--- src/rtl/fpcvt_pkg.sv ---
// Shared widths, saturation constants and per-stage payload types for the
// pipelined integer to floating-point converter.
package fpcvt_pkg;

  localparam int unsigned EW_DEF = 3;
  localparam int unsigned FW_DEF = 4;
  localparam int unsigned DW_DEF = (1 << EW_DEF) + FW_DEF;
  localparam int unsigned LZW    = $clog2(DW_DEF + 1);
  localparam int unsigned IW     = $clog2(DW_DEF);

  localparam logic [EW_DEF-1:0] E_MAX = '1;
  localparam logic [FW_DEF-1:0] F_MAX = '1;

  typedef struct packed {
    logic              s;
    logic [DW_DEF-1:0] mag;
    logic              trunc;
    logic              sat;
  } s1_t;

  typedef struct packed {
    logic              s;
    logic [EW_DEF-1:0] e;
    logic [FW_DEF-1:0] f;
    logic              r;
    logic              trunc;
    logic              sat;
  } s2_t;

  typedef struct packed {
    logic              s;
    logic [EW_DEF-1:0] e;
    logic [FW_DEF-1:0] f;
    logic              sat;
  } s3_t;

endpackage

--- src/rtl/fpcvt_lzc.sv ---
// Combinational leading-zero counter; an all-zero input reports DW.
module fpcvt_lzc #(
  parameter int unsigned DW = 12
) (
  input  logic [DW-1:0]            mag_i,
  output logic [$clog2(DW+1)-1:0]  lz_o
);

  localparam int unsigned LzW = $clog2(DW + 1);

  // Scanning upward lets the highest set bit win.
  always_comb begin
    lz_o = LzW'(DW);
    for (int i = 0; i < DW; i++) begin
      if (mag_i[i]) begin
        lz_o = LzW'(DW - 1 - i);
      end
    end
  end

endmodule

--- src/rtl/fpcvt_pipe.sv ---
// Three-stage valid/ready pipeline converting a two's-complement sample to
// sign / exponent / fraction with optional rounding and saturation flag.
module fpcvt_pipe
  import fpcvt_pkg::*;
#(
  parameter int unsigned EW = EW_DEF,
  parameter int unsigned FW = FW_DEF,
  parameter int unsigned DW = (1 << EW) + FW
) (
  input  logic          clk,
  input  logic          rst,
  input  logic          in_valid,
  output logic          in_ready,
  input  logic [DW-1:0] in_data,
  input  logic          in_trunc,
  output logic          out_valid,
  input  logic          out_ready,
  output logic          out_s,
  output logic [EW-1:0] out_e,
  output logic [FW-1:0] out_f,
  output logic          out_sat
);

  if (EW != EW_DEF || FW != FW_DEF || DW != (1 << EW) + FW) begin : g_param_check
    $error("fpcvt_pipe: EW/FW must match fpcvt_pkg and DW must equal (1<<EW)+FW");
  end

  s1_t  s1_d, s1_q;
  s2_t  s2_d, s2_q;
  s3_t  s3_d, s3_q;
  logic v1_d, v1_q, v2_d, v2_q, v3_d, v3_q;
  logic ld1, ld2, ld3;

  logic [LZW-1:0]    lz;
  logic [IW-1:0]     top_idx;
  logic [DW_DEF-1:0] mag_raw;
  logic              is_min;
  logic [FW_DEF:0]   f_inc;

  // Each stage loads when empty or when its occupant moves on this cycle.
  assign ld3      = !v3_q || out_ready;
  assign ld2      = !v2_q || ld3;
  assign ld1      = !v1_q || ld2;
  assign in_ready = ld1;

  assign v1_d = ld1 ? in_valid : v1_q;
  assign v2_d = ld2 ? v1_q     : v2_q;
  assign v3_d = ld3 ? v2_q     : v3_q;

  // S1: sign and magnitude; the most negative value has no positive twin.
  always_comb begin
    mag_raw = in_data[DW-1] ? -in_data : in_data;
    is_min  = (in_data == {1'b1, {(DW-1){1'b0}}});
    s1_d    = s1_q;
    if (ld1 && in_valid) begin
      s1_d.s     = in_data[DW-1];
      s1_d.mag   = is_min ? {1'b0, {(DW-1){1'b1}}} : mag_raw;
      s1_d.trunc = in_trunc;
      s1_d.sat   = is_min;
    end
  end

  fpcvt_lzc #(
    .DW (DW_DEF)
  ) u_lzc (
    .mag_i (s1_q.mag),
    .lz_o  (lz)
  );

  // S2: normalise around the leading one; small values stay denormal at E=0.
  always_comb begin
    top_idx = IW'(DW_DEF - 1) - IW'(lz);
    s2_d    = s2_q;
    if (ld2 && v1_q) begin
      s2_d.s     = s1_q.s;
      s2_d.trunc = s1_q.trunc;
      s2_d.sat   = s1_q.sat;
      if (lz >= LZW'(1 << EW_DEF)) begin
        s2_d.e = '0;
        s2_d.f = s1_q.mag[FW_DEF-1:0];
        s2_d.r = 1'b0;
      end else begin
        s2_d.e = EW_DEF'((1 << EW_DEF) - lz);
        s2_d.f = s1_q.mag[top_idx -: FW_DEF];
        s2_d.r = s1_q.mag[top_idx - IW'(FW_DEF)];
      end
    end
  end

  // S3: round half up, renormalise on fraction carry, clamp on exponent carry.
  always_comb begin
    f_inc = {1'b0, s2_q.f} + (FW_DEF + 1)'(s2_q.r && !s2_q.trunc);
    s3_d  = s3_q;
    if (ld3 && v2_q) begin
      s3_d.s   = s2_q.s;
      s3_d.e   = s2_q.e;
      s3_d.f   = f_inc[FW_DEF-1:0];
      s3_d.sat = s2_q.sat;
      if (f_inc[FW_DEF]) begin
        if (s2_q.e == E_MAX) begin
          s3_d.e   = E_MAX;
          s3_d.f   = F_MAX;
          s3_d.sat = 1'b1;
        end else begin
          s3_d.e = s2_q.e + 1'b1;
          s3_d.f = {1'b1, {(FW_DEF-1){1'b0}}};
        end
      end
    end
  end

  always_ff @(posedge clk or posedge rst) begin
    if (rst) begin
      v1_q <= 1'b0;
      v2_q <= 1'b0;
      v3_q <= 1'b0;
      s1_q <= '0;
      s2_q <= '0;
      s3_q <= '0;
    end else begin
      v1_q <= v1_d;
      v2_q <= v2_d;
      v3_q <= v3_d;
      s1_q <= s1_d;
      s2_q <= s2_d;
      s3_q <= s3_d;
    end
  end

  assign out_valid = v3_q;
  assign out_s     = s3_q.s;
  assign out_e     = s3_q.e;
  assign out_f     = s3_q.f;
  assign out_sat   = s3_q.sat;

endmodule
--- config.mk ---
export PLATFORM = asap7
export DESIGN_NAME = fpcvt_pipe
export DESIGN_NICKNAME = d
export VERILOG_FILES = /design/src/rtl/fpcvt_pkg.sv /design/src/rtl/fpcvt_lzc.sv /design/src/rtl/fpcvt_pipe.sv
export SDC_FILE = /design/constraint.sdc
export NUM_CORES = 1
export LEC_CHECK = 0
export BUFFER_PORTS_ARGS = -buffer_cell BUFx2_ASAP7_75t_R
export CELL_PAD_IN_SITES_DETAIL_PLACEMENT = 1
export CELL_PAD_IN_SITES_GLOBAL_PLACEMENT = 1
export CORE_UTILIZATION = 39
export CORNER = BC
export DETAILED_ROUTE_END_ITERATION = 10
export PLACE_DENSITY = 0.77
export SLEW_MARGIN = 25
export SYNTH_ARGS = -nofsm -noshare
export SYNTH_HDL_FRONTEND = slang
export SYNTH_HIERARCHICAL = 1
export SYNTH_MINIMUM_KEEP_SIZE = 0
export SYNTH_SLANG_ARGS = --single-unit
--- constraint.sdc ---
# times in ps, capacitances in fF
create_clock -name clk -period 245 [get_ports clk]
set_clock_uncertainty 10 [all_clocks]
set_input_delay 24.5 -clock clk [delete_from_list [all_inputs] [get_ports clk]]
set_output_delay 24.5 -clock clk [all_outputs]
set_load 5 [all_outputs]
==> metrics.csv, run 1 <==
stage;metric;value;unit
run_status;violations;negative setup slack;
critical_path;r2r_start;s1_q[4];
timing;fin_crit_sh;107;%
timing;finalHoldViolations;0;
critical_path;worstSetupPathType;reg -> reg;
clock_tree;clkTransAtPathRegs;25;ps
layout;nFillCells;655;
critical_path;arrival;290;ps
critical_path;cp_common_cell;OA211x2;
timing;period_minus_slack;263;ps
timing;relSlewSlack;73.2;%
logic_synthesis;yosysWarnings;33;
floorplan;chipWidth;11.6;um
layout;diodes;0;
run_status;status;finished, violations left;
timing;tightest_slew;85.7;ps
global_route;grt_max_degree;38;
timing;worst_slack;-17.8;ps
power_and_ir_drop;p_leak;24.6;nW
floorplan;dieArea;134;um2
layout;nNetsFinal;405;
placed_design;gp_congestion;0.549;
logic_synthesis;netlist_instances;265;
global_route;grt-ovfl-total;0;
layout;syn_to_final_growth;30.7;%
detailed_routing;drt_first_pass_iters;3;
global_route;grt_pass1_vias;2741;
min_path;worstHoldPathType;in -> reg;
floorplan;io_pins;28;
critical_path;cp_max_fo;4;
detailed_routing;drt_first_iter_violations;37;
timing;max_freq;3810;MHz
min_path;hold_path_end;s1_q[14];
clock_tree;cts_tree;built;
global_route;grt.total_usage;6.58;%
clock_tree;clkSinkCount;37;
detailed_routing;wl_per_cell;1.53;um
power_and_ir_drop;power.total;0.877;mW
logic_synthesis;syn_area;35.7;um2
logic_synthesis;syn_avg_cell_area;0.135;um2
power_and_ir_drop;ir_worst_vdd;5.18;mV
floorplan;num_rows;35;
layout;drive_gt1_share;43.8;%
critical_path;reg2regPathDepth;11;
floorplan;coreArea;89.8;um2
clock_tree;htree_levels;2;
critical_path;cp-end-kind;flip-flop;
detailed_routing;dr_total_vias;2727;
detailed_routing;viasPerCell;5.95;
floorplan;die_h;11.6;um
placed_design;post-dp-hpwl;553;um
floorplan;start_util;39.8;%
critical_path;r2r-end;s2_q[6];
placed_design;dpl-instance-area;43.7;um2
clock_tree;cts_root_buf;BUFx2;
detailed_routing;totalWireLength;702;um
timing;grt_setup_unrepaired;true;
critical_path;slowest_stage;DFFASRHQNx1;
run;drv_cap;0;
critical_path;worstPathRequired;272;ps
power_and_ir_drop;p_per_area;18800;nW/um2
min_path;hold_path_depth;2;
timing;finalSetupViolCount;6;
logic_synthesis;ys_types;33;
clock_tree;cts_max_path_buffers;2;
layout;fin_util;52.0;%
clock_tree;numCtsBuffers;5;
detailed_routing;ant_nets;0;
min_path;worstHoldStart;in_data[11];
detailed_routing;drc;0;
critical_path;path_cells;INVx2 > OR2x2 > OA211x2 > OR3x1 > AOI211x1 > BUFx3 > NAND2x1 > OA211x2 > OR3x1 > OA211x2 > OA21x2;
placed_design;port_buffers;27;
clock_tree;clock_latency;38;ps
critical_path;critPathMaxStageDelay;49;ps
logic_synthesis;yosysSeqAreaShare;39.2;%
critical_path;rrSetupSlack;-18;ps
global_route;grt_pass1_wl;1200;um
layout;design_area;46.7;um2
logic_synthesis;yosys_register_bits;37;
critical_path;crit_path_start_kind;flip-flop;
timing;finalMaxSlewViolations;0;
-- timing repair --
| item | in CTS | in global routing |
|---|---|---|
| gates cloned | 2 | 0 |
| endpoints found under the hold margin | 15 | 0 |
| setup buffers | 3 | 5 |
| pin swaps | 2 | 12 |
| resized for setup | 3 | 6 |
| setup endpoints to repair | 5 | 7 |
| hold buffers | 18 | 0 |
-- power breakdown --
part,internal [mW],switching (mW),leakage [nW],total [mW]
Sequential,0.280,0.0502,4.44,0.330
Clock,0.0511,0.0718,0.413,0.123
Combinational,0.213,0.211,19.7,0.424
Total,0.544,0.333,24.6,0.877
-- synth_stat cells (all sizes together) --
cell type   n  area (um2)
AO21       14        1.22
AOI211      1       0.175
OAI22       1       0.146
OAI21       4       0.467
TIEHI       1      0.0437
AO221       2       0.292
AND2       11       0.962
AO22        2       0.262
AND3        7       0.612
AOI21       8       0.933
AO31        1       0.233
OA21       14        1.43
XNOR2      11        1.76
OR4         4       0.408
OR5         3       0.350
AND4        1       0.102
AOI221      1       0.204
OA221       1       0.233
NAND2      22        1.92
DFFASRHQN  37        14.0
AOI22      13        1.90
OR3        18        1.66
TIELO       1      0.0437
OA211      17        1.98
OR2         7       0.642
NOR3        1       0.160
BUF        11       0.889
INV        41        1.79
NOR2       10       0.875
-- critical path: cells and delay by family (launching register included) --
kind | cells | cell delay [ps]
flops | 1 | 49
compound gates | 5 | 105
buf+inv | 2 | 30
simple gates | 4 | 65
-- sequential cells by signal (all words and copies together) (netlist names) --
name	cells
out_valid	1
out_f	4
s2_q	11
s1_q	14
v1_q	1
v2_q	1
out_e	3
out_sat	1
out_s	1
-- metrics by stage --
stage	std cells	TNS (ps)	hold WS [ps]	worst slack, ps
2_1_floorplan	303	-65.2	10.2	-16.6
3_3_place_gp	423	-20.8	26.0	-9.01
3_5_place_dp	423	-34.4	26.6	-12.6
4_1_cts	453	-62.5	1.03	-13.7
5_1_grt	458	-124	0.842	-22.7
6_report	458	-80.7	1.96	-17.8
-- logic make-up (layout without fill, tap and decap cells) --
family | count (synthesis) | in the layout | synth area share (%)
compound gates | 79 | 79 | 26.5
xor+xnor | 11 | 11 | 4.94
buf+inv | 52 | 137 | 7.51
flops | 37 | 37 | 39.2
other cells | 2 | 40 | 0.245
simple gates | 84 | 84 | 21.5
-- area by class of cell --
| type | instances | area, um2 | area share, % |
|---|---|---|---|
| Sequential cell | 37 | 14.0 | 30.0 |
| Tie cell | 40 | 1.75 | 3.75 |
| Tap cell | 70 | 2.04 | 4.37 |
| Timing Repair Buffer | 89 | 7.35 | 15.7 |
| Multi-Input combinational cell | 174 | 19.0 | 40.7 |
| Clock buffer | 7 | 0.612 | 1.31 |
| Inverter | 41 | 1.94 | 4.15 |
-- how the worst max path moves through the flow --
| stage | start | endpoint | slack, ps | cells past startpoint |
|---|---|---|---|---|
| after floorplan | s1_q[4] | s2_q[6] | -17 | 12 |
| after global placement | s1_q[4] | s2_q[2] | -9 | 11 |
| after detailed placement | s1_q[4] | s2_q[2] | -13 | 11 |
| after CTS | s1_q[4] | s2_q[2] | -14 | 11 |
| after global routing | s1_q[4] | s2_q[5] | -23 | 12 |
| final | s1_q[4] | s2_q[6] | -18 | 11 |
-- cells in the final DEF, fill, tap and decap left out, types with 6 or more instances in the layout --
master,instances
AND2x2,11
AO21x1,14
XNOR2x2,11
OA21x2,14
AOI21x1,8
NAND2x1,21
OR3x1,16
NOR2x1,10
AOI22x1,13
AND3x1,7
OR2x2,6
BUFx2,52
BUFx3,38
TIEHIx1,37
INVx2,8
OA211x2,17
INVx1,32
DFFASRHQNx1,37
-- routing by layer --
| layer | up-vias | routed length [um] | track usage [%] |
|---|---|---|---|
| M5 | 0 | 12 | 1.54 |
| M4 | 11 | 29 | 1.49 |
| M1 | 1112 | - | - |
| M2 | 1527 | 259 | 13.1 |
| M3 | 77 | 400 | 15.5 |
| M6 | 0 | 0 | 0 |
| M7 | - | 0 | 0 |
Note: power is estimated with default switching activity, not from simulation.
==> run 2: changes to the inputs <==
--- a/config.mk
+++ b/config.mk
@@ -8,10 +8,13 @@
 export BUFFER_PORTS_ARGS = -buffer_cell BUFx2_ASAP7_75t_R
 export CELL_PAD_IN_SITES_DETAIL_PLACEMENT = 1
 export CELL_PAD_IN_SITES_GLOBAL_PLACEMENT = 1
+export CORE_MARGIN = 1.5
 export CORE_UTILIZATION = 39
 export CORNER = BC
 export DETAILED_ROUTE_END_ITERATION = 10
+export MAX_ROUTING_LAYER = M5
 export PLACE_DENSITY = 0.77
+export RECOVER_POWER = 100
 export SLEW_MARGIN = 25
 export SYNTH_ARGS = -nofsm -noshare
 export SYNTH_HDL_FRONTEND = slang
==> metrics.csv, run 2 (synthesis gave the netlist of run 1 again) <==
stage;metric;value;unit;change
floorplan;num_rows;35;;unchanged
layout;layout_commonest_cell;BUFx2;;
clock_tree;numCtsBuffers;5;;unchanged
timing;relSlewSlack;61.7;%;-11 points
global_route;grt_pass1_wl;1240;um;+4.0%
timing;finalMaxSlewViolations;0;;unchanged
layout;drive_gt1_share;44.4;%;+0.57 points
power_and_ir_drop;p_leak;24.6;nW;about the same
critical_path;worstPathRequired;271;ps;about the same
floorplan;start_util;39.6;%;-0.22 points
floorplan;coreArea;90.3;um2;+0.57%
detailed_routing;dr_total_vias;2683;;-1.6%
critical_path;arrival;291;ps;about the same
critical_path;cp_common_cell;OA211x2;;
global_route;grt-ovfl-total;0;;unchanged
min_path;worstHoldPathType;in -> reg;;
critical_path;worstSetupPathType;reg -> reg;;
timing;fin_crit_sh;108;%;+0.72 points
clock_tree;clkTransAtPathRegs;28;ps;+3 ps
detailed_routing;totalWireLength;726;um;+3.4%
layout;largest_reg_flops;14;;unchanged
placed_design;dp.cells;427;;+0.95%
critical_path;crit_path_start_kind;flip-flop;;
clock_tree;clkSinkCount;37;;unchanged
critical_path;reg2regPathDepth;11;;unchanged
timing;grt_setup_unrepaired;true;;
critical_path;cp_max_fo;4;;unchanged
global_route;grt_pass1_vias;2807;;+2.4%
clock_tree;clock_latency;40;ps;+2 ps
power_and_ir_drop;ir_worst_vdd;4.75;mV;-8.3%
placed_design;gp_congestion;0.588;;+7.0%
timing;finalSetupViolCount;6;;unchanged
critical_path;rrSetupSlack;-20;ps;-2 ps
power_and_ir_drop;p_per_area;18900;nW/um2;+0.52%
floorplan;die_h;12.6;um;+8.6%
critical_path;r2r_start;s1_q[4];;
layout;final_cells;462;;+0.87%
detailed_routing;drc;0;;unchanged
run_status;violations;negative setup slack;;
timing;finalHoldViolations;0;;unchanged
detailed_routing;wl_per_cell;1.57;um;+2.5%
layout;regMostFlops;s1_q;;
min_path;hold_path_end;out_valid;;
critical_path;crit_family;compound AO/OA/AOI/OAI gates;;
clock_tree;cts_tree;built;;
detailed_routing;viasPerCell;5.81;;-2.5%
critical_path;critPathMaxStageDelay;49;ps;about the same
layout;final_cell_mix;57 x BUFx2, 38 x BUFx3, 37 x DFFASRHQNx1, 37 x TIEHIx1, 32 x INVx1;;
detailed_routing;ant_nets;0;;unchanged
run_status;status;finished, violations left;;
layout;nNetsFinal;408;;+0.74%
layout;diodes;0;;unchanged
floorplan;io_pins;28;;unchanged
run;drv_cap;0;;unchanged
floorplan;dieArea;158;um2;+18%
detailed_routing;drt_first_pass_iters;3;;unchanged
detailed_routing;drt_first_iter_violations;48;;+30%
layout;syn_to_final_growth;31.2;%;
critical_path;cp_num_buf_inv;2;;unchanged
placed_design;post-dp-hpwl;590;um;+6.6%
timing;tightest_slew;122;ps;+36.7 ps
timing;max_freq;3780;MHz;-0.67%
placed_design;port_buffers;27;;unchanged
timing;worst_slack;-19.6;ps;-1.76 ps
critical_path;r2r-end;s2_q[6];;
global_route;grt.total_usage;7.54;%;+0.95 points
critical_path;slowest_stage;DFFASRHQNx1;;
clock_tree;htree_levels;2;;unchanged
placed_design;place_ws;-17.3;ps;-4.72 ps
critical_path;path_cells;INVx2 > OR2x2 > OA211x2 > OR3x1 > AOI211x1 > BUFx3 > NAND2x1 > OA211x2 > OR3x1 > OA211x2 > OA21x2;;
timing;period_minus_slack;265;ps;+1.76 ps
clock_tree;cts_root_buf;BUFx2;;
min_path;worstHoldStart;out_ready;;
min_path;hold_path_depth;4;;+2
timing;worst_hold_slack;5.83;ps;+3.87 ps
floorplan;chipWidth;12.6;um;+8.6%
global_route;grt_max_degree;38;;unchanged
clock_tree;cts_max_path_buffers;2;;unchanged
critical_path;cp-end-kind;flip-flop;;
[run 2: what timing repair did]
item | CTS | global route
gates resized for setup | 2 | 2
endpoints found under the hold margin | 24 | 2
setup endpoints to repair | 7 | 7
setup buffers | 6 | 1
hold buffers | 18 | 2
pin swaps | 4 | 1
[run 2: where the power goes]
| group | switching (mW) | internal, mW |
|---|---|---|
| registers | 0.0497 | 0.280 |
| logic | 0.210 | 0.213 |
| clock network | 0.0786 | 0.0534 |
[run 2: layout make-up]
cell class | count | area [um2]
sequential | 37 | 14.0
clock buffer | 7 | 0.612
timing repair buffer | 92 | 7.45
tie | 40 | 1.75
clock inverter | 1 | 0.0729
fill | 648 | 43.4
tap | 70 | 2.04
multi-input combinational | 174 | 19.0
inverter | 41 | 1.92
[run 2: stage by stage]
step	cell area (um2)	power, mW	utilization, %	setup TNS (ps)
global placement	44.0	0.736	48.7	-29.8
detailed placement	44.0	0.744	48.7	-46.8
floorplan	37.7	0.640	-	-65.2
finish	46.9	0.884	51.9	-85.6
global route	46.9	0.918	51.9	-124
CTS	46.6	0.888	51.6	-72.0
[run 2: worst max path at each step]
stage / startpoint / end / cells after the start
2_1_floorplan: s1_q[4] / s2_q[6] / 12
3_3_place_gp: s1_q[4] / s2_q[2] / 11
3_5_place_dp: s1_q[4] / s2_q[2] / 11
4_1_cts: s1_q[4] / s2_q[6] / 11
5_1_grt: s1_q[4] / s2_q[6] / 11
6_report: s1_q[4] / s2_q[6] / 11
[run 2: routing by layer]
| layer | vias to the layer above | GRT usage (%) | wire length, um |
|---|---|---|---|
| M1 | 1119 | - | - |
| M2 | 1489 | 10.8 | 259 |
| M3 | 65 | 13.8 | 415 |
| M4 | 10 | 1.62 | 34 |
| M5 | 0 | 1.47 | 16 |
| M6 | 0 | - | 0 |
| M7 | - | - | 0 |
[run 2: worst register-to-register path: cells and delay by family (launching register included)]
kind / cells / stage delay, ps
AND/OR/NAND/NOR: 4 / 64
AO/OA/AOI/OAI: 5 / 108
flip-flops: 1 / 49
buffers and inverters: 2 / 30
==> run 3: changes to the inputs <==
--- a/config.mk
+++ b/config.mk
@@ -5,14 +5,13 @@
 export SDC_FILE = /design/constraint.sdc
 export NUM_CORES = 1
 export LEC_CHECK = 0
-export BUFFER_PORTS_ARGS = -buffer_cell BUFx2_ASAP7_75t_R
+export BUFFER_PORTS_ARGS = -buffer_cell BUFx4_ASAP7_75t_R
 export CELL_PAD_IN_SITES_DETAIL_PLACEMENT = 1
 export CELL_PAD_IN_SITES_GLOBAL_PLACEMENT = 1
 export CORE_MARGIN = 1.5
 export CORE_UTILIZATION = 39
 export CORNER = BC
 export DETAILED_ROUTE_END_ITERATION = 10
-export MAX_ROUTING_LAYER = M5
 export PLACE_DENSITY = 0.77
 export RECOVER_POWER = 100
 export SLEW_MARGIN = 25
==> metrics.csv, run 3 (synthesis gave the netlist of run 1 again) <==
stage;metric;value;unit;change
power_and_ir_drop;p_leak;26.2;nW;+6.5%
floorplan;chipWidth;12.6;um;unchanged
critical_path;r2r-end;s2_q[2];;
critical_path;setup.worst_path.start;s1_q[2];;
global_route;grt_max_degree;21;;-45%
layout;final_cell_mix;37 x DFFASRHQNx1, 37 x TIEHIx1, 33 x BUFx3;;
timing;fin_crit_sh;107;%;-1.4 points
placed_design;gp_congestion;0.525;;-11%
clock_tree;clock_latency;39;ps;about the same
power_and_ir_drop;power.total;0.914;mW;+3.4%
timing;period_minus_slack;261;ps;-3.39 ps
detailed_routing;drt_first_iter_violations;57;;+19%
detailed_routing;dr_total_vias;2686;;+0.11%
clock_tree;cts_tree;built;;
layout;syn_to_final_growth;34.4;%;
layout;fin_util;53.2;%;+1.3 points
timing;finalMaxSlewViolations;0;;unchanged
power_and_ir_drop;internal_power;0.574;mW;+5.1%
power_and_ir_drop;p_sw;0.340;mW;+0.60%
critical_path;cp_max_fo;7;;+3
floorplan;io_pins;28;;unchanged
power_and_ir_drop;swShare;37.2;%;-1.0 points
run;drv_cap;0;;unchanged
critical_path;worstSetupPathType;reg -> reg;;
critical_path;arrival;286;ps;-5 ps
power_and_ir_drop;p_per_area;19000;nW/um2;+0.88%
clock_tree;numCtsBuffers;5;;unchanged
clock_tree;cts_root_buf;BUFx2;;
global_route;grt-ovfl-total;0;;unchanged
detailed_routing;ant_nets;0;;unchanged
power_and_ir_drop;pwr-share-comb;49.8;%;+2.0 points
run_status;violations;negative setup slack;;
critical_path;reg2regPathDepth;11;;unchanged
clock_tree;htree_levels;2;;unchanged
floorplan;die_h;12.6;um;unchanged
timing;max_freq;3830;MHz;+1.3%
critical_path;crit_path_start_kind;flip-flop;;
floorplan;dieArea;158;um2;unchanged
placed_design;post-dp-hpwl;577;um;-2.2%
clock_tree;clkSinkCount;37;;unchanged
detailed_routing;viasPerCell;5.86;;+0.99%
detailed_routing;totalWireLength;739;um;+1.8%
detailed_routing;wl_m2;263;um;+1.5%
timing;grt_setup_unrepaired;true;;
detailed_routing;wl_per_cell;1.61;um;+2.7%
run_status;status;finished, violations left;;
global_route;grt_pass1_vias;2743;;-2.3%
critical_path;cp-end-kind;flip-flop;;
global_route;grt.total_usage;5.85;%;-1.7 points
power_and_ir_drop;ir_worst_vdd;4.75;mV;about the same
timing;finalHoldViolations;0;;unchanged
min_path;worstHoldPathType;in -> reg;;
timing;worst_slack;-16.2;ps;+3.39 ps
layout;regMostFlops;s1_q;;
layout;diodes;0;;unchanged
clock_tree;clkTransAtPathRegs;26;ps;-2 ps
layout;drive_gt1_share;44.6;%;+0.20 points
layout;nNetsFinal;404;;-0.98%
placed_design;port_buffers;27;;unchanged
critical_path;worstPathRequired;270;ps;about the same
floorplan;start_util;39.6;%;unchanged
global_route;grt_pass1_wl;1260;um;+0.88%
detailed_routing;drt_first_pass_iters;4;;+1
power_and_ir_drop;p_seq_share;36.0;%;-1.3 points
detailed_routing;m4WireLength;46;um;+35%
detailed_routing;m3WireLength;414;um;-0.24%
detailed_routing;drc;0;;unchanged
critical_path;rrSetupSlack;-16;ps;+3 ps
timing;tightest_slew;108;ps;-14.2 ps
timing;relSlewSlack;66.2;%;+4.4 points
layout;largest_reg_flops;14;;unchanged
floorplan;num_rows;35;;unchanged
clock_tree;cts_max_path_buffers;2;;unchanged
power_and_ir_drop;clockPowerShare;14.2;%;-0.7 points
timing;finalSetupViolCount;6;;unchanged
critical_path;r2r_start;s1_q[2];;
critical_path;endpoint;s2_q[2];;
floorplan;coreArea;90.3;um2;unchanged
## run 3: per-stage QoR
| stage | TNS, ps | setup slack, ps | area (um2) | hold slack (ps) | instances |
|---|---|---|---|---|---|
| detailed placement | -37.3 | -13.6 | 45.1 | 28.5 | 429 |
| global placement | -25.3 | -10.5 | 45.1 | 28.3 | 429 |
| global route | -94.3 | -21.9 | 48.0 | 0.187 | 458 |
| floorplan | -65.2 | -16.6 | 37.7 | 10.2 | 303 |
| finish | -56.5 | -16.2 | 48.0 | 1.93 | 458 |
| CTS | -51.1 | -13.0 | 47.7 | 0.312 | 456 |
## run 3: power groups by stage
stage / Sequential, mW / Combinational (mW) / Clock, mW
6_report: 0.329 / 0.456 / 0.129
5_1_grt: 0.334 / 0.476 / 0.138
4_1_cts: 0.330 / 0.451 / 0.132
3_5_place_dp: 0.336 / 0.428 / 0
3_3_place_gp: 0.335 / 0.422 / 0
2_1_floorplan: 0.339 / 0.301 / 0
## run 3: how the worst min path moves through the flow
| stage | slack [ps] | cells past startpoint | startpoint | end |
|---|---|---|---|---|
| after CTS | 0.3 | 3 | in_data[1] | s1_q[3] |
| after floorplan | 10 | 1 | out_ready | out_valid |
| after detailed placement | 29 | 1 | out_f[2] | out_f[2] |
| after global placement | 28 | 1 | out_f[0] | out_f[0] |
| final | 2 | 3 | in_data[10] | s1_q[12] |
| after global routing | 0.2 | 3 | in_valid | v1_q |
## run 3: worst max-delay path, cell delays in order, from the launching register on
cell,delay (ps)
DFFASRHQNx1,49
INVx2,13
NOR2x1,10
OA211x2,23
OR3x1,20
AOI211x1,19
BUFx6f,20
NAND2x1,6
OA211x2,25
OR3x1,20
OA211x2,25
AO21x1,16
## run 3: what timing repair did
item                       in CTS  in global routing
pin swaps                      10                  7
hold buffers                   13                  1
setup endpoints to repair       6                  7
setup buffers                   4                  1
hold endpoints to repair       13                  1
cloned                          2                  0
resized for setup              13                  9
## run 3: area by class of cell
cell class	count	area, um2
tap	70	2.04
tie	40	1.75
clock buffer	7	0.612
timing repair buffer	88	8.49
fill	665	42.3
inverter	41	1.98
multi-input combinational	174	19.1
sequential	37	14.0
clock inverter	1	0.0729
## run 3: routing by layer
metal  part of all wire [%]  track usage [%]
M7                        0                0
M4                      6.2             1.92
M5                      2.0             1.44
M2                       36             10.9
M6                        0                0
M3                       56             13.7
